==> config.mk <==
export PLATFORM = ihp-sg13g2
export DESIGN_NAME = muldiv_unit
export DESIGN_NICKNAME = d
export VERILOG_FILES = /design/src/rtl/muldiv_pkg.sv /design/src/rtl/muldiv_sign_fix.sv /design/src/rtl/muldiv_unit.sv
export SDC_FILE = /design/constraint.sdc
export NUM_CORES = 1
export LEC_CHECK = 0
export BUFFER_PORTS_ARGS = -buffer_cell sg13g2_buf_2
export CAP_MARGIN = 5
export CORE_ASPECT_RATIO = 1.2
export CORE_MARGIN = 22
export CORE_UTILIZATION = 55
export DETAILED_ROUTE_END_ITERATION = 6
export HOLD_SLACK_MARGIN = 0.12
export PLACE_DENSITY = 0.74
export SLEW_MARGIN = 20
export SYNTH_ARGS = -nofsm -noshare
export SYNTH_HDL_FRONTEND = slang
export SYNTH_SLANG_ARGS = --single-unit
==> constraint.sdc <==
create_clock -name clk -period 3.1 [get_ports clk]
set_input_delay 0.155 -clock clk [delete_from_list [all_inputs] [get_ports clk]]
set_output_delay 0.155 -clock clk [all_outputs]
set_load 0.005 [all_outputs]
==> src/rtl/muldiv_pkg.sv <==
// Shared encodings for the iterative RV32M/RV64M multiply/divide engine.
package muldiv_pkg;

  localparam logic [2:0] F_MUL    = 3'b000;
  localparam logic [2:0] F_MULH   = 3'b001;
  localparam logic [2:0] F_MULHSU = 3'b010;
  localparam logic [2:0] F_MULHU  = 3'b011;
  localparam logic [2:0] F_DIV    = 3'b100;
  localparam logic [2:0] F_DIVU   = 3'b101;
  localparam logic [2:0] F_REM    = 3'b110;
  localparam logic [2:0] F_REMU   = 3'b111;

  typedef enum logic [1:0] {
    S_IDLE = 2'd0,
    S_CALC = 2'd1,
    S_FIN  = 2'd2
  } state_e;

  function automatic logic is_div(input logic [2:0] f);
    return f >= 3'b100;
  endfunction

endpackage

==> src/rtl/muldiv_sign_fix.sv <==
// Conditional two's-complement negate: yields a magnitude at operand entry
// and re-applies the sign to the final product/quotient/remainder.
module muldiv_sign_fix #(
  parameter int W = 32
) (
  input  logic [W-1:0] val_i,
  input  logic         neg_i,
  output logic [W-1:0] res_o
);

  assign res_o = neg_i ? (~val_i + W'(1)) : val_i;

endmodule

==> src/rtl/muldiv_unit.sv <==
// Iterative multiply/divide unit: shift-add multiply and restoring divide,
// one bit per cycle, with a single-cycle fast path for divide corner cases.
module muldiv_unit
  import muldiv_pkg::*;
#(
  parameter int XLEN  = 32,
  parameter int CNT_W = $clog2(XLEN) + 1
) (
  input  logic            clk,
  input  logic            rst,
  input  logic            start,
  input  logic [2:0]      func3,
  input  logic [XLEN-1:0] src_a,
  input  logic [XLEN-1:0] src_b,
  output logic            busy,
  output logic            done,
  output logic [XLEN-1:0] result
);

  localparam logic [XLEN-1:0] MIN_NEG = {1'b1, {(XLEN-1){1'b0}}};

  state_e            state_q;
  logic [CNT_W-1:0]  cnt_q;
  logic [2:0]        op_q;
  logic [XLEN-1:0]   a_q;
  logic [XLEN-1:0]   b_q;
  logic [XLEN-1:0]   rem_q;
  logic [XLEN-1:0]   result_q;
  logic [2*XLEN-1:0] acc_q;
  logic              neg_res_q;
  logic              neg_rem_q;
  logic              fast_q;
  logic              busy_q;
  logic              done_q;

  logic            a_signed;
  logic            b_signed;
  logic            a_neg;
  logic            b_neg;
  logic            div_zero;
  logic            div_ovf;
  logic [XLEN-1:0] a_mag;
  logic [XLEN-1:0] b_mag;
  logic [XLEN-1:0] fast_res;

  assign a_signed = (func3 == F_MULH) || (func3 == F_MULHSU) ||
                    (func3 == F_DIV)  || (func3 == F_REM);
  assign b_signed = (func3 == F_MULH) || (func3 == F_DIV) || (func3 == F_REM);
  assign a_neg    = a_signed && src_a[XLEN-1];
  assign b_neg    = b_signed && src_b[XLEN-1];

  muldiv_sign_fix #(.W(XLEN)) u_fix_a (.val_i(src_a), .neg_i(a_neg), .res_o(a_mag));
  muldiv_sign_fix #(.W(XLEN)) u_fix_b (.val_i(src_b), .neg_i(b_neg), .res_o(b_mag));

  // func3[1] distinguishes REM/REMU from DIV/DIVU
  assign div_zero = is_div(func3) && (src_b == '0);
  assign div_ovf  = ((func3 == F_DIV) || (func3 == F_REM)) &&
                    (src_a == MIN_NEG) && (src_b == '1);
  assign fast_res = div_zero ? (func3[1] ? src_a : '1)
                             : (func3[1] ? '0 : src_a);

  // Multiply step: add into the upper half, then shift the accumulator right.
  logic [XLEN-1:0]   mul_addend;
  logic [XLEN:0]     mul_sum;
  logic [2*XLEN-1:0] acc_d;

  assign mul_addend = b_q[0] ? a_q : '0;
  assign mul_sum    = {1'b0, acc_q[2*XLEN-1:XLEN]} + {1'b0, mul_addend};
  assign acc_d      = {mul_sum, acc_q[XLEN-1:1]};

  // Divide step: dividend shifts out of a_q MSB-first while quotient bits shift in.
  logic [XLEN:0]   div_shift;
  logic            div_ge;
  logic [XLEN-1:0] rem_d;
  logic [XLEN-1:0] quo_d;

  assign div_shift = {rem_q, a_q[XLEN-1]};
  assign div_ge    = div_shift >= {1'b0, b_q};
  assign rem_d     = div_ge ? (div_shift[XLEN-1:0] - b_q) : div_shift[XLEN-1:0];
  assign quo_d     = {a_q[XLEN-2:0], div_ge};

  logic [2*XLEN-1:0] fin_raw;
  logic [2*XLEN-1:0] fin_val;
  logic              fin_neg;
  logic [XLEN-1:0]   fin_sel;

  assign fin_raw = !is_div(op_q) ? acc_q : {{XLEN{1'b0}}, (op_q[1] ? rem_q : a_q)};
  assign fin_neg = (is_div(op_q) && op_q[1]) ? neg_rem_q : neg_res_q;

  muldiv_sign_fix #(.W(2*XLEN)) u_fix_out (.val_i(fin_raw), .neg_i(fin_neg), .res_o(fin_val));

  always_comb begin
    fin_sel = fin_val[XLEN-1:0];
    case (op_q)
      F_MULH, F_MULHSU, F_MULHU:          fin_sel = fin_val[2*XLEN-1:XLEN];
      F_MUL, F_DIV, F_DIVU, F_REM, F_REMU: fin_sel = fin_val[XLEN-1:0];
      default:                            fin_sel = fin_val[XLEN-1:0];
    endcase
  end

  always_ff @(posedge clk or negedge rst) begin
    if (!rst) begin
      state_q   <= S_IDLE;
      cnt_q     <= '0;
      op_q      <= '0;
      a_q       <= '0;
      b_q       <= '0;
      rem_q     <= '0;
      acc_q     <= '0;
      neg_res_q <= 1'b0;
      neg_rem_q <= 1'b0;
      fast_q    <= 1'b0;
      busy_q    <= 1'b0;
      done_q    <= 1'b0;
      result_q  <= '0;
    end else begin
      done_q <= 1'b0;
      case (state_q)
        S_IDLE: begin
          if (start) begin
            op_q      <= func3;
            a_q       <= a_mag;
            b_q       <= b_mag;
            rem_q     <= '0;
            cnt_q     <= '0;
            neg_res_q <= a_neg ^ b_neg;
            neg_rem_q <= a_neg;
            if (div_zero || div_ovf) begin
              fast_q  <= 1'b1;
              acc_q   <= {{XLEN{1'b0}}, fast_res};
              state_q <= S_FIN;
            end else begin
              fast_q  <= 1'b0;
              acc_q   <= '0;
              busy_q  <= 1'b1;
              state_q <= S_CALC;
            end
          end
        end
        S_CALC: begin
          cnt_q <= cnt_q + CNT_W'(1);
          if (is_div(op_q)) begin
            a_q   <= quo_d;
            rem_q <= rem_d;
          end else begin
            acc_q <= acc_d;
            b_q   <= b_q >> 1;
          end
          if (cnt_q == CNT_W'(XLEN - 1)) begin
            busy_q  <= 1'b0;
            state_q <= S_FIN;
          end
        end
        S_FIN: begin
          result_q <= fast_q ? acc_q[XLEN-1:0] : fin_sel;
          done_q   <= 1'b1;
          state_q  <= S_IDLE;
        end
        default: state_q <= S_IDLE;
      endcase
    end
  end

  assign busy   = busy_q;
  assign done   = done_q;
  assign result = result_q;

endmodule

# Yosys cells after proc, flatten, opt, wreduce, memory -nomap -nowiden
# Index checks and enable logic that the tools add are counted.
[totals] input_bits=70 elab_cells=110 register_bits=208 output_inout_bits=34
[classes] n_lt_le_gt_ge=3 reduce_logical=25 n_bitwise=4 addsub=6 n_eq_ne=21 mux=38
[ops] op="32-bit 2-to-1 mux" n=16
[ops] op="64-bit 2-to-1 mux" n=4
[ops] op="32-bit case mux with 2 select lines" n=4
[ops] op="64-bit case mux with 2 select lines" n=1
[ops] op="32-bit by 1-bit adder with 32-bit output (second input constant)" n=2
[ops] op="64-bit by 1-bit adder with 64-bit output (second input constant)" n=1
[ops] op="32-bit equality test (second input constant)" n=2
[ops] op="32-bit NOT" n=2
[ops] op="64-bit NOT" n=1
[ops] op="32-bit by 32-bit adder with 33-bit output" n=1
[ops] op="33-bit by 32-bit >= comparator with 1-bit output" n=1
[ops] op="32-bit zero test" n=1
[ops] op="32-bit subtractor" n=1
[ops] op="3-bit equality test (second input constant)" n=6
[ops] op="6-bit case mux with 2 select lines" n=1
[ops] op="2-bit != test (second input constant)" n=5
[ops] op="3-bit by 2-bit equality test with 1-bit output (second input constant)" n=3
[ops] op="1-bit logical OR" n=7
[ops] op="6-bit by 1-bit adder with 6-bit output (second input constant)" n=1
[ops] op="3-bit by 1-bit equality test with 1-bit output (second input constant)" n=2
[ops] op="6-bit by 5-bit equality test with 1-bit output (second input constant)" n=1
[ops] op="3-bit >= comparator (second input constant)" n=2
[ops] op="1-bit logical AND" n=6
[ops] op="1-bit 2-to-1 mux" n=6
[ops] op="15 further kinds" n=20

# Logic depth before layout (Yosys ltp)
# Gate-level depths: netlist of the first run.
[depth] word_depth=8 ltp_mapped=21 mapped_depth_nobuf=14

# Modules after synthesis
# A second synthesis of the first run with hierarchy kept.
[hier_totals] cells_unflattened=2637 area_unflattened_um2=33432.6
[modules_own_cells] module="muldiv_unit" seq_area_each_um2=10189.7 cells_each=2213 area_each_um2=28691.6 instances=1
[modules_own_cells] module="muldiv_sign_fix at u_fix_out" seq_area_each_um2=0.0 cells_each=228 area_each_um2=2534.7 instances=1
[modules_own_cells] module="muldiv_sign_fix at u_fix_a ..." seq_area_each_um2=0.0 cells_each=98 area_each_um2=1103.2 instances=2

# Least setup slack after synthesis of the first run
# OpenSTA, ideal clock, no wires.
[synth_path] kind="in2reg" startpoint="in src_b[1]" endpoint="reg state_q[1]" n_path_buf=7 setup_time_ns=0.120 required_time_ns=2.980 cell_stages=21 t_arrival_ns=2.417 slack_ns=0.563 cell_sequence="buf_8 > nor4_2 > and4_1 > buf_2 > nand3b_1 > buf_4 > or4_1 > buf_4 > or3_1 > nor4_2 > nand3_1 > or3_1 > buf_4 > or4_1 > buf_4 > nor4_2 > buf_8 > a21oi_2 > nor3_2 > a21oi_2 > nor2_2"
[synth_via] elab_chain_cells=6 elab_cells_between_ends=8 cone_classes="eq/ne (1); mux (3); reduce/logical (4)"
[synth_lines] element="start, declared" line="muldiv_unit.sv:14" rtl="input logic [XLEN-1:0] src_b,"
[synth_lines] element="32-bit equality test or 32-bit zero test (tied branches)" line="muldiv_unit.sv:58, muldiv_unit.sv:56"
[synth_lines] element="1-bit logical AND (on tied branches)" line="muldiv_unit.sv:58, muldiv_unit.sv:56"
[synth_lines] element="1-bit logical OR (*)" line="muldiv_unit.sv:128" rtl="if (div_zero || div_ovf) begin"
[synth_lines] element="2-bit 2-to-1 mux (*)" line="muldiv_unit.sv:128"
[synth_lines] element="2-bit 2-to-1 mux (*)" line="muldiv_unit.sv:120" rtl="if (start) begin"
[synth_lines] element="2-bit case mux with 2 select lines (*)" line="muldiv_unit.sv:118" rtl="case (state_q)"
[synth_lines] element="end signal, assigned" line="muldiv_unit.sv:131" rtl="state_q <= S_FIN;"
[synth_lines] element="end signal, assigned" line="muldiv_unit.sv:136" rtl="state_q <= S_CALC;"
[synth_lines] element="end signal, assigned" line="muldiv_unit.sv:151" rtl="state_q <= S_FIN;"
[synth_lines] element="end, declared" line="muldiv_unit.sv:22" rtl="state_e state_q;"
# Every way passes the cells marked *; elsewhere a longest branch is shown, timed or not. The select of a mux whose other input is x is not followed.
# A chain may end at the register's enable or synchronous reset.

# Worst setup path in the final report of the first run
[layout_path] startpoint="reg op_q[1]" endpoint="reg result_q[16] (netlist: result[16])"
[layout_via] elab_chain_cells=7 elab_cells_between_ends=20 cone_classes="add/sub (1); order compare (1); eq/ne (7); mux (6); bitwise (1); reduce/logical (4)"
[layout_lines] element="start, declared" line="muldiv_unit.sv:24" rtl="logic [2:0] op_q;"
[layout_lines] element="start signal, assigned" line="muldiv_unit.sv:121" rtl="op_q <= func3;"
[layout_lines] element="3-bit >= comparator or 32-bit 2-to-1 mux (tied branches)" line="muldiv_pkg.sv:20, muldiv_unit.sv:87"
[layout_lines] element="64-bit 2-to-1 mux" line="muldiv_unit.sv:87" rtl="assign fin_raw = !is_div(op_q) ? acc_q : {{XLEN{1'b0}}, (op_q[1] ? rem_q : a_q)};"
[layout_lines] element="64-bit NOT" line="muldiv_sign_fix.sv:11" rtl="assign res_o = neg_i ? (~val_i + W'(1)) : val_i;"
[layout_lines] element="64-bit by 1-bit adder with 64-bit output" line="muldiv_sign_fix.sv:11"
[layout_lines] element="64-bit 2-to-1 mux" line="muldiv_sign_fix.sv:11"
[layout_lines] element="32-bit case mux with 2 select lines (*)" line="muldiv_unit.sv:94" rtl="case (op_q)"
[layout_lines] element="32-bit 2-to-1 mux (*)" line="muldiv_unit.sv:155" rtl="result_q <= fast_q ? acc_q[XLEN-1:0] : fin_sel;"
[layout_lines] element="end signal, assigned" line="muldiv_unit.sv:155"
[layout_lines] element="end, declared" line="muldiv_unit.sv:28" rtl="logic [XLEN-1:0] result_q;"
# Every way passes the cells marked *; elsewhere a longest branch is shown, timed or not.

==> results of run 1 <==
worst min-delay path by stage:
stage / start / endpoint / slack, ps
finish: src_b[0] / b_q[0]$_DFFE_PN0P_ / 150
global route: src_b[5] / b_q[5]$_DFFE_PN0P_ / 140
CTS: src_b[4] / b_q[4]$_DFFE_PN0P_ / 120
detailed placement: state_q[1]$_DFFE_PN0P_ / state_q[1]$_DFFE_PN0P_ / 270
global placement: state_q[1]$_DFFE_PN0P_ / state_q[1]$_DFFE_PN0P_ / 260
floorplan: rst / a_q[0]$_DFFE_PN0P_ / 250
registers in the layout (all words and copies together) (netlist names), 2 cells and up:
| register | flops |
|---|---|
| acc_q | 64 |
| a_q | 32 |
| b_q | 32 |
| rem_q | 32 |
| result | 32 |
| cnt_q | 6 |
| op_q | 3 |
| state_q | 2 |
routing by layer:
metal	vias up	share of wire [%]
Metal1	9033	-
Metal2	8705	49
Metal3	1160	38
Metal4	18	13
Metal5	-	0.080
cells by family (layout without fill, tap and decap cells):
kind of cell           Yosys count  after routing
AO/OA/AOI/OAI                  725            725
XOR/XNOR                       226            226
multiplexers                    48             48
buffers and inverters          458            563
flip-flops                     208            208
AND/OR/NAND/NOR                925            925
through the flow:
step | power [mW] | area (sq um) | hold slack (ps) | setup slack (ps)
final | 11.56 | 34630 | 146.3 | 118.2
after global routing | 12.13 | 34630 | 137.5 | 12.48
after CTS | 11.45 | 34580 | 124.2 | 140.1
after detailed placement | 9.213 | 32980 | 265.4 | 106.7
after global placement | 9.075 | 32980 | 264.2 | 277.9
after floorplan | 8.324 | 32760 | 250.6 | 563.2
synthesized netlist by cell type (all sizes together) (33+ instances only):
cell    number  area (sq um)
o21ai      331          3003
buf        328          2867
nand2      305          2217
a21oi      273          2488
nor2       226          1651
dfrbpq     208         10190
xnor2      161          2337
inv        130         711.2
nor3        70         664.1
a22oi       66         716.0
xor2        65         943.5
nand3       62         562.5
nand2b      50         453.6
mux2        48         870.9
nor2b       47         430.0
and2        33         299.4
cell usage in the layout (no fill, tap or decap), types with 12 or more instances in the layout:
cell,netlist,layout
sg13g2_buf_1,247,259
sg13g2_buf_2,42,123
sg13g2_nor2_1,223,223
sg13g2_a221oi_1,30,30
sg13g2_mux2_1,48,48
sg13g2_buf_16,0,28
sg13g2_nand2b_1,50,50
sg13g2_nor4_1,25,22
sg13g2_or3_1,13,13
sg13g2_nor2b_1,46,46
sg13g2_xnor2_1,161,161
sg13g2_xor2_1,65,65
sg13g2_nor3_1,66,65
sg13g2_inv_1,128,128
sg13g2_dfrbpq_1,208,207
sg13g2_or4_1,12,12
sg13g2_o21ai_1,331,331
sg13g2_nand3_1,62,62
sg13g2_nand4_1,23,23
sg13g2_or2_1,21,21
sg13g2_nand2_1,304,304
sg13g2_dlygate4sd3_1,0,13
sg13g2_and2_1,33,33
sg13g2_a21oi_1,271,271
sg13g2_a21o_1,25,25
sg13g2_and3_1,19,19
sg13g2_a22oi_1,66,66
power by group:
part / internal (mW) / switching (mW)
sequential: 4.52 / 0.737
clock: 1.42 / 0.822
combinational: 1.73 / 2.32
worst min-delay path, delay by kind of cell:
kind	cells	cell delay (ps)
buffers and inverters	1	90
AO/OA/AOI/OAI	2	160
cell type report:
class	count	area [sq um]	share of cell area (%)
flip-flops and latches	208	10190	29.43
multi-input cells	1924	19030	54.96
clock buffers	33	1388	4.008
repair buffers	400	3308	9.550
inverters	130	711.2	2.054
repair_timing:
item | in CTS | in global routing
hold buffers | 13 | 0
gates resized for setup | 0 | 5
setup buffers | 0 | 2
setup endpoints to repair | 0 | 12
hold endpoints to repair | 13 | 0
==> impl_metrics.py, run 1 <==
metrics = {
    "floorplan": {
        "num_rows": 70,
        "die-area_sq_mm": 0.08307,
        "die-width_um": 266.8,
        "boundaryPins": 104,
        "die_height_um": 311.4,
        "floorplan_core_area_sq_mm": 0.05893,
        "floorplan.initialDensity_pct": 55.59,
        "nWellTaps": 0,
    },
    "global_route": {
        "first_pass_grt_wire_length_um": 121400,
        "globalRoutemetal2Util_pct": 33.22,
        "grt-ovfl-total": 0,
        "grt_max_degree": 9,
        "antenna_found_initial": 0,
        "number_of_global_route_vias_before_repair": 17119,
        "grt_util_metal4_pct": 2.278,
        "global_route.peak_usage_layer": "Metal2",
        "groute.layer.metal3.usage_pct": 16.34,
        "grt_util_all_layers_pct": 12.42,
    },
    "critical_path": {
        "worst_path_max_delay_cell": "sg13g2_or4_1",
        "regToRegStartpoint": "op_q[1]$_DFFE_PN0P_",
        "r2r_cells": 16,
        "critical_path.max_fanout": 7,
        "timing.critical_path.max_delay_family": "simple AND/OR/NAND/NOR gates",
        "end_kind": "flip-flop",
        "critical_path.cell_chain": "buf_2 -> buf_1 -> mux2_1 -> a21oi_1 -> and3_1 -> nand3_1 -> or4_1 -> or4_1 -> buf_4 -> nor3_1 -> nand2b_1 -> a22oi_1 -> nor2_1 -> nor4_1 -> a21oi_1 -> o21ai_1",
        "type_of_element_launching_the_critical_path": "flip-flop",
        "logic_depth_of_the_worst_path_buffers_included": 16,
        "endpoint_of_the_lowest_slack_register_to_register_path": "result[16]$_DFFE_PN0P_",
        "worst-endpoint-required_ps": 3280,
        "timing.critical_path.buf_inv": 3,
        "worstSetupPathType": "reg2reg",
        "worstSetupStartpoint": "op_q[1]$_DFFE_PN0P_",
        "worst_ep_arrival_time_ps": 3170,
        "worst_setup_path_endpoint": "result[16]$_DFFE_PN0P_",
        "timing.critical_path.slowest_cell_delay_ps": 270,
        "setup.reg_to_reg.worst_slack_ps": 120,
    },
    "logic_synthesis": {
        "mapped_cells": 2590,
        "mappedNetlistNets": 2660,
        "synthMuxAreaShare_pct": 2.658,
        "dominantRegCellSynth": "sg13g2_dfrbpq_1",
        "synth-simple-area-share_pct": 24.06,
        "synthDistinctLibCells": 36,
        "post_synth_instance_area_sq_mm": 0.03276,
        "synth_warn": 1,
        "postSynthRegisterBits": 208,
        "synth_compound_area_share_pct": 21.24,
        "dominant_combinational_cell_family_by_area_after_synthesis": "simple AND/OR/NAND/NOR gates",
        "seq_area_frac_synth_pct": 31.10,
        "synth-xor-area-share_pct": 10.01,
        "mean_area_per_synthesized_cell_sq_um": 12.65,
    },
    "detailed_routing": {
        "route.metal4.wl_um": 10810,
        "total_via_count_after_detailed_routing": 18916,
        "detail_route.drc_violations": 0,
        "metal3_length_um": 30750,
        "detailedRoute.firstPassIterationCount": 5,
        "routedLengthmetal2_um": 39390,
        "ant_nets": 0,
        "detail_routed_via_count_per_cell": 7.019,
        "drt-total-wl_um": 81010,
        "wl_per_cell_um": 30.06,
        "number_of_violations_reported_at_the_end_of_detailed_routing_iteration_0": 1576,
    },
    "power_and_ir_drop": {
        "power_per_cell_area_mw_per_mm2": 333.7,
        "power.ir.vdd_worst_uv": 11320,
        "p_leak_nw": 1695,
    },
    "hold_path": {
        "whs_path_depth": 3,
        "hold_path.class": "in2reg",
    },
    "cts": {
        "clock_sink_count": 208,
        "worst_skew_pair.late_latency_ps": 320,
        "cts_inserted_buffers": 31,
        "clk_root_buffer_cell": "sg13g2_buf_8",
        "cts.reportedPaths.clkPinSlew_ps": 30,
        "cts_h_tree_depth": 2,
        "cts_buffer_depth": 3,
        "cts_tree": "done",
    },
    "cells_and_area": {
        "area_growth_pct": 5.710,
        "final_layout_size_suffix_gt1_share_pct": 6.902,
        "final_cell_count_no_fill": 2695,
        "final_net_count": 2765,
        "finish.utilization_pct": 58.77,
        "n_fill_cell": 3266,
        "n_antenna_cell": 0,
    },
    "sta": {
        "worst_slew_margin_rel_pct": 77.87,
        "worst_slew_pin_tran_ps": 554.9,
        "finalMaxSlewViolations": 0,
        "setup_viol_count_final": 0,
        "fanout_violations": 0,
        "maximum_clock_frequency_mhz": 335.4,
        "finClkSkew_ps": 9.219,
        "min_period_over_period_pct": 96.19,
        "final.min_clock_period_ps": 2982,
        "grt_setup_unrepaired": "false",
        "final_hold_viol_count": 0,
        "setup-tns-final_ps": 0,
    },
    "flow_run": {
        "max_cap_violations": 0,
    },
    "placed_design": {
        "dpl.hpwl_um": 66110,
        "io_buffer_count": 103,
        "gp_congestion": 0.5405,
        "place.detailed.instances": 2647,
    },
    "outcome": {
        "outcome": "completed",
    },
}
(Power assumes the default switching activity.)
==> run 2: changes to the inputs <==
Settings changed: CORE_UTILIZATION 55 to 63, PLACE_DENSITY 0.74 to 0.83.
==> run 2 against run 1 <==
Net effect: hold slack worse by 9.5 ps; setup slack better by 4.4 ps; non-clock buffer count is 9 lower; largest cell class unchanged.
==> impl_metrics.py, run 2 (synthesis gave the netlist of run 1 again) <==
metrics = {
    "placed_design": {
        "gp_congestion": 0.5599,
        "detailed_place.area_sq_mm": 0.03288,
        "io_buffer_count": 103,
        "dpl.hpwl_um": 64300,
        "place_worst_setup_slack_ps": 18.02,
    },
    "power_and_ir_drop": {
        "p_leak_nw": 1228,
        "power.ir.vdd_worst_uv": 7281,
        "power.total_mw": 11.47,
        "power_per_cell_area_mw_per_mm2": 332.9,
    },
    "flow_run": {
        "max_cap_violations": 0,
    },
    "global_route": {
        "antenna_found_initial": 0,
        "first_pass_grt_wire_length_um": 119300,
        "grt_util_all_layers_pct": 13.69,
        "grt-ovfl-total": 0,
        "number_of_global_route_vias_before_repair": 16969,
        "grt_max_degree": 9,
    },
    "cts": {
        "cts_buffer_depth": 3,
        "clk_root_buffer_cell": "sg13g2_buf_8",
        "cts_tree": "done",
        "cts_h_tree_depth": 2,
        "cts_inserted_buffers": 31,
        "worst_skew_pair.late_latency_ps": 310,
        "cts.reportedPaths.clkPinSlew_ps": 30,
        "clock_sink_count": 208,
    },
    "detailed_routing": {
        "total_via_count_after_detailed_routing": 19045,
        "detail_routed_via_count_per_cell": 7.090,
        "wl_per_cell_um": 29.51,
        "detail_route.drc_violations": 0,
        "number_of_violations_reported_at_the_end_of_detailed_routing_iteration_0": 1934,
        "detailedRoute.firstPassIterationCount": 5,
        "drt-total-wl_um": 79280,
        "ant_nets": 0,
    },
    "cells_and_area": {
        "largest-register": "acc_q",
        "largest_register_ffs": 64,
        "n_antenna_cell": 0,
        "layout.cells.most_common_list": "sg13g2_o21ai_1 (331), sg13g2_nand2_1 (304), sg13g2_a21oi_1 (271)",
        "final_common_cell": "sg13g2_o21ai_1",
        "final_layout_size_suffix_gt1_share_pct": 6.478,
        "finish.utilization_pct": 67.47,
        "area_growth_pct": 5.167,
        "fin_area_sq_mm": 0.03446,
        "final_net_count": 2756,
        "n_fill_cell": 2569,
    },
    "critical_path": {
        "worstSetupPathType": "reg2reg",
        "timing.critical_path.max_delay_family": "simple AND/OR/NAND/NOR gates",
        "critical_path.most_common_cell": "sg13g2_o21ai_1",
        "type_of_element_launching_the_critical_path": "flip-flop",
        "critical_path.cell_chain": "buf_4 -> buf_1 -> mux2_1 -> mux2_1 -> nor4_1 -> nand4_1 -> or4_1 -> or4_1 -> buf_4 -> o21ai_1 -> inv_1 -> a21oi_1 -> xnor2_1 -> o21ai_1 -> o21ai_1 -> o21ai_1",
        "worst_path_max_delay_cell": "sg13g2_or4_1",
        "worst-endpoint-required_ps": 3280,
        "end_kind": "flip-flop",
        "worst_ep_arrival_time_ps": 3150,
        "timing.critical_path.slowest_cell_delay_ps": 310,
        "timing.critical_path.buf_inv": 4,
        "critical_path.max_fanout": 8,
    },
    "sta": {
        "maximum_clock_frequency_mhz": 335.9,
        "finalMaxSlewViolations": 0,
        "final.setup.worst_slack_ps": 122.6,
        "worst_slew_pin_tran_ps": 510.2,
        "fanout_violations": 0,
        "min_period_over_period_pct": 96.05,
        "final_hold_viol_count": 0,
        "grt_setup_unrepaired": "true",
        "finClkSkew_ps": 7.172,
        "worst_slew_margin_rel_pct": 79.65,
        "setup_viol_count_final": 0,
        "final.min_clock_period_ps": 2977,
    },
    "floorplan": {
        "num_rows": 65,
        "nWellTaps": 0,
        "die_height_um": 293.8,
        "boundaryPins": 104,
        "floorplan.initialDensity_pct": 64.16,
        "floorplan_core_area_sq_mm": 0.05107,
        "die-width_um": 252.2,
        "die-area_sq_mm": 0.07409,
    },
    "outcome": {
        "outcome": "completed",
    },
    "hold_path": {
        "hold_path.class": "in2reg",
    },
}
run 2: cell types whose count changed in the layout (fill, tap and decap cells not counted), moves of 2 or more:
| cell | change |
|---|---|
| sg13g2_buf_2 | -7 |
| sg13g2_dlygate4sd3_1 | -3 |
| sg13g2_buf_8 | -3 |
| sg13g2_buf_1 | +2 |
| sg13g2_buf_4 | +2 |
| sg13g2_nor4_2 | -3 |
| sg13g2_nor4_1 | +3 |
run 2: cell type report:
class	instances	area [sq um]	share of cell area, %
multi-input combinational	1924	19000	55.14
sequential	208	10190	29.57
timing repair buffer	391	3168	9.194
clock buffer	33	1388	4.028
inverter	130	711.2	2.064
run 2: path summary, 6_finish.rpt:
kind	from	slack (ps)	cells past startpoint	to
max in group asynchronous	rst	1750	5	acc_q[44]$_DFFE_PN0P_
max reg2reg	op_q[1]$_DFFE_PN0P_	120	16	result[5]$_DFFE_PN0P_
min reg2reg	result[30]$_DFFE_PN0P_	290	2	result[30]$_DFFE_PN0P_
min	src_b[0]	140	3	b_q[0]$_DFFE_PN0P_
max	op_q[1]$_DFFE_PN0P_	120	16	result[5]$_DFFE_PN0P_
min in group asynchronous	rst	480	2	a_q[27]$_DFFE_PN0P_
run 2: stage by stage:
| step | setup TNS (ps) | hold slack [ps] | std cells |
|---|---|---|---|
| floorplan | 0 | 250.6 | 2590 |
| global placement | 0 | 271.2 | 2640 |
| detailed placement | 0 | 278.7 | 2641 |
| CTS | 0 | 120.2 | 2682 |
| global route | -8.296 | 133.3 | 2686 |
| finish | 0 | 136.8 | 2686 |
run 2: layer usage:
metal   wire [um]  GRT usage [%]
Metal5        207              0
Metal4      11580          3.101
Metal3      29550          17.62
Metal2      37940          36.81
run 2: worst register-to-register path: cells and delay by family (launching register included):
kind | cells | stage delay (ps)
AND/OR/NAND/NOR | 4 | 980
AO/OA/AOI/OAI | 5 | 650
buffers and inverters | 4 | 480
multiplexers | 2 | 340
flip-flops | 1 | 280
XOR/XNOR | 1 | 110
run 2: power by group:
group / switching [mW] / internal, mW / total, mW
Combinational: 2.25 / 1.71 / 3.96
Clock: 0.786 / 1.42 / 2.21
Sequential: 0.776 / 4.52 / 5.30
Total: 3.82 / 7.65 / 11.5
run 2: what timing repair did:
| action | in CTS | in global routing |
|---|---|---|
| hold buffers | 8 | 2 |
| setup endpoints to repair | 0 | 15 |
| gates resized for setup | 0 | 3 |
| hold endpoints to repair | 8 | 2 |
| setup buffers | 0 | 2 |
==> run 3: changes to the inputs <==
Settings changed: GPL_TIMING_DRIVEN from default to 0.
==> run 3 against run 2 <==
Net effect: register-to-register slack lost 80 ps; hold slack gained 21 ps; first-iteration DRC count grew 18%; final cell count grew 9.6%; sequential power shrank 11%; sequential share of layout area shrank 2.2 points; clock skew grew 7.9 ps; via count grew 9.3%; setup slack lost 83 ps; sequential cell count is the same; design area grew 7.9%; global-route usage grew 2.9 points; critical path type unchanged; largest power group is now combinational cells; highest routed layer unchanged.
==> impl_metrics.py, run 3 (synthesis gave the netlist of run 1 again) <==
metrics = {
    "cts": {
        "clk_root_buffer_cell": "sg13g2_buf_8",
        "cts_inserted_buffers": 31,
        "cts_buffer_depth": 3,
        "cts_tree": "done",
        "clock_sink_count": 208,
        "cts_h_tree_depth": 2,
        "cts.reportedPaths.clkPinSlew_ps": 30,
        "worst_skew_pair.late_latency_ps": 310,
    },
    "hold_path": {
        "whs_path_depth": 3,
        "worst_hold_startpoint": "src_a[31]",
        "hold_path.class": "in2reg",
        "worst_hold_path.endpoint": "a_q[31]$_DFFE_PN0P_",
    },
    "sta": {
        "finalMaxSlewViolations": 0,
        "finClkSkew_ps": 15.11,
        "fanout_violations": 0,
        "worst_slew_margin_rel_pct": 81.58,
        "final_hold_viol_count": 0,
        "final.min_clock_period_ps": 3061,
        "worst_slew_pin_tran_ps": 461.9,
        "grt_setup_unrepaired": "true",
        "min_period_over_period_pct": 98.73,
        "setup-tns-final_ps": 0,
        "setup_viol_count_final": 0,
        "maximum_clock_frequency_mhz": 326.7,
    },
    "global_route": {
        "first_pass_grt_wire_length_um": 139600,
        "grt-ovfl-total": 0,
        "antenna_found_initial": 0,
        "grt_max_degree": 9,
        "grt_util_all_layers_pct": 16.56,
        "number_of_global_route_vias_before_repair": 18608,
    },
    "power_and_ir_drop": {
        "power.total_mw": 12.20,
        "power.ir.vdd_worst_uv": 8119,
        "p_leak_nw": 1110,
        "power_per_cell_area_mw_per_mm2": 328.4,
    },
    "critical_path": {
        "regToRegStartpoint": "op_q[1]$_DFFE_PN0P_",
        "timing.critical_path.slowest_cell_delay_ps": 240,
        "critical_path.cell_chain": "buf_8 -> buf_8 -> buf_16 -> mux2_1 -> mux2_2 -> nor4_2 -> nand4_1 -> buf_1 -> or4_1 -> or4_1 -> buf_2 -> buf_4 -> or3_1 -> buf_4 -> o21ai_1 -> buf_2 -> o21ai_1 -> a221oi_1 -> a22oi_1 -> o21ai_1",
        "end_kind": "flip-flop",
        "endpoint_of_the_lowest_slack_register_to_register_path": "result[30]$_DFFE_PN0P_",
        "logic_depth_of_the_worst_path_buffers_included": 20,
        "r2r_cells": 20,
        "setup.reg_to_reg.worst_slack_ps": 40,
        "worst_ep_arrival_time_ps": 3240,
        "worstSetupPathType": "reg2reg",
        "worst-endpoint-required_ps": 3280,
        "type_of_element_launching_the_critical_path": "flip-flop",
        "critical_path.max_fanout": 8,
        "timing.critical_path.buf_inv": 8,
        "worst_path_max_delay_cell": "sg13g2_or4_1",
        "critical_path.most_common_cell": "sg13g2_o21ai_1",
        "timing.critical_path.max_delay_family": "simple AND/OR/NAND/NOR gates",
    },
    "cells_and_area": {
        "n_antenna_cell": 0,
        "layout.cells.most_common_list": "sg13g2_buf_1 (441), sg13g2_o21ai_1 (331), sg13g2_nand2_1 (304)",
        "final_net_count": 3015,
        "final_common_cell": "sg13g2_buf_1",
        "area_growth_pct": 13.43,
        "largest_register_ffs": 64,
        "finish.utilization_pct": 72.77,
        "largest-register": "acc_q",
        "final_cell_count_no_fill": 2945,
        "final_layout_size_suffix_gt1_share_pct": 9.576,
    },
    "detailed_routing": {
        "drt-total-wl_um": 96470,
        "total_via_count_after_detailed_routing": 20807,
        "detail_route.drc_violations": 0,
        "ant_nets": 0,
        "detail_routed_via_count_per_cell": 7.065,
        "wl_per_cell_um": 32.76,
        "number_of_violations_reported_at_the_end_of_detailed_routing_iteration_0": 2279,
        "detailedRoute.firstPassIterationCount": 5,
    },
    "floorplan": {
        "die_height_um": 293.8,
        "nWellTaps": 0,
        "floorplan_core_area_sq_mm": 0.05107,
        "floorplan.initialDensity_pct": 64.16,
        "num_rows": 65,
        "die-width_um": 252.2,
        "die-area_sq_mm": 0.07409,
        "boundaryPins": 104,
    },
    "flow_run": {
        "max_cap_violations": 0,
    },
    "placed_design": {
        "io_buffer_count": 82,
        "dpl.hpwl_um": 78510,
        "gp_congestion": 0.5963,
        "place.detailed.instances": 2866,
    },
    "outcome": {
        "outcome": "completed",
    },
}
run 3: worst max-delay path by stage:
stage | start | endpoint | slack, ps
5_1_grt | op_q[1]$_DFFE_PN0P_ | result[22]$_DFFE_PN0P_ | -50
3_3_place_gp | op_q[1]$_DFFE_PN0P_ | result[30]$_DFFE_PN0P_ | 60
6_report | op_q[1]$_DFFE_PN0P_ | result[30]$_DFFE_PN0P_ | 40
4_1_cts | b_q[0]$_DFFE_PN0P_ | acc_q[31]$_DFFE_PN0P_ | 0.7
3_5_place_dp | op_q[2]$_DFFE_PN0P_ | acc_q[51]$_DFFE_PN0P_ | -1080
2_1_floorplan | src_b[1] | state_q[1]$_DFFE_PN0P_ | 560
run 3: worst min-delay path, cell delays in order:
cell and delay, ps:
sg13g2_buf_1 140, sg13g2_nand3_1 70, sg13g2_a22oi_1 50
run 3: metrics by stage:
| stage | hold slack (ps) | worst slack (ps) | instance area [sq um] |
|---|---|---|---|
| after CTS | 126.7 | 0.6828 | 36740 |
| after floorplan | 250.6 | 563.2 | 32760 |
| after detailed placement | 277.3 | -1083 | 34910 |
| after global routing | 131.5 | -47.06 | 37160 |
| after global placement | 271.4 | 59.29 | 33510 |
| final | 157.4 | 39.42 | 37160 |
run 3: metal layers:
metal / part of all wire [%] / wire [um] / up-vias / global-route usage (%)
Metal1: - / - / 9547 / -
Metal2: 43 / 41060 / 9340 / 40.57
Metal3: 37 / 35700 / 1829 / 21.48
Metal4: 20 / 19170 / 91 / 7.464
Metal5: 0.56 / 545 / - / 0
run 3: final cells by class:
type | count | area (sq um)
clock buffers | 33 | 1388
flip-flops and latches | 208 | 10190
repair buffers | 326 | 2843
plain buffers | 324 | 2872
inverters | 130 | 714.9
fillers | 2402 | 13900
multi-input cells | 1924 | 19150
run 3: what timing repair did:
item | 4_1_cts | 5_1_grt
hold buffers | 6 | 1
pin swaps | 10 | 31
endpoints found under the setup margin | 133 | 99
setup buffers | 25 | 22
gates resized for setup | 44 | 55
hold endpoints to repair | 6 | 1
run 3: power breakdown:
| part | internal (mW) | switching (mW) |
|---|---|---|
| clock network | 1.42 | 0.822 |
| registers | 4.51 | 0.196 |
| logic | 2.10 | 3.15 |
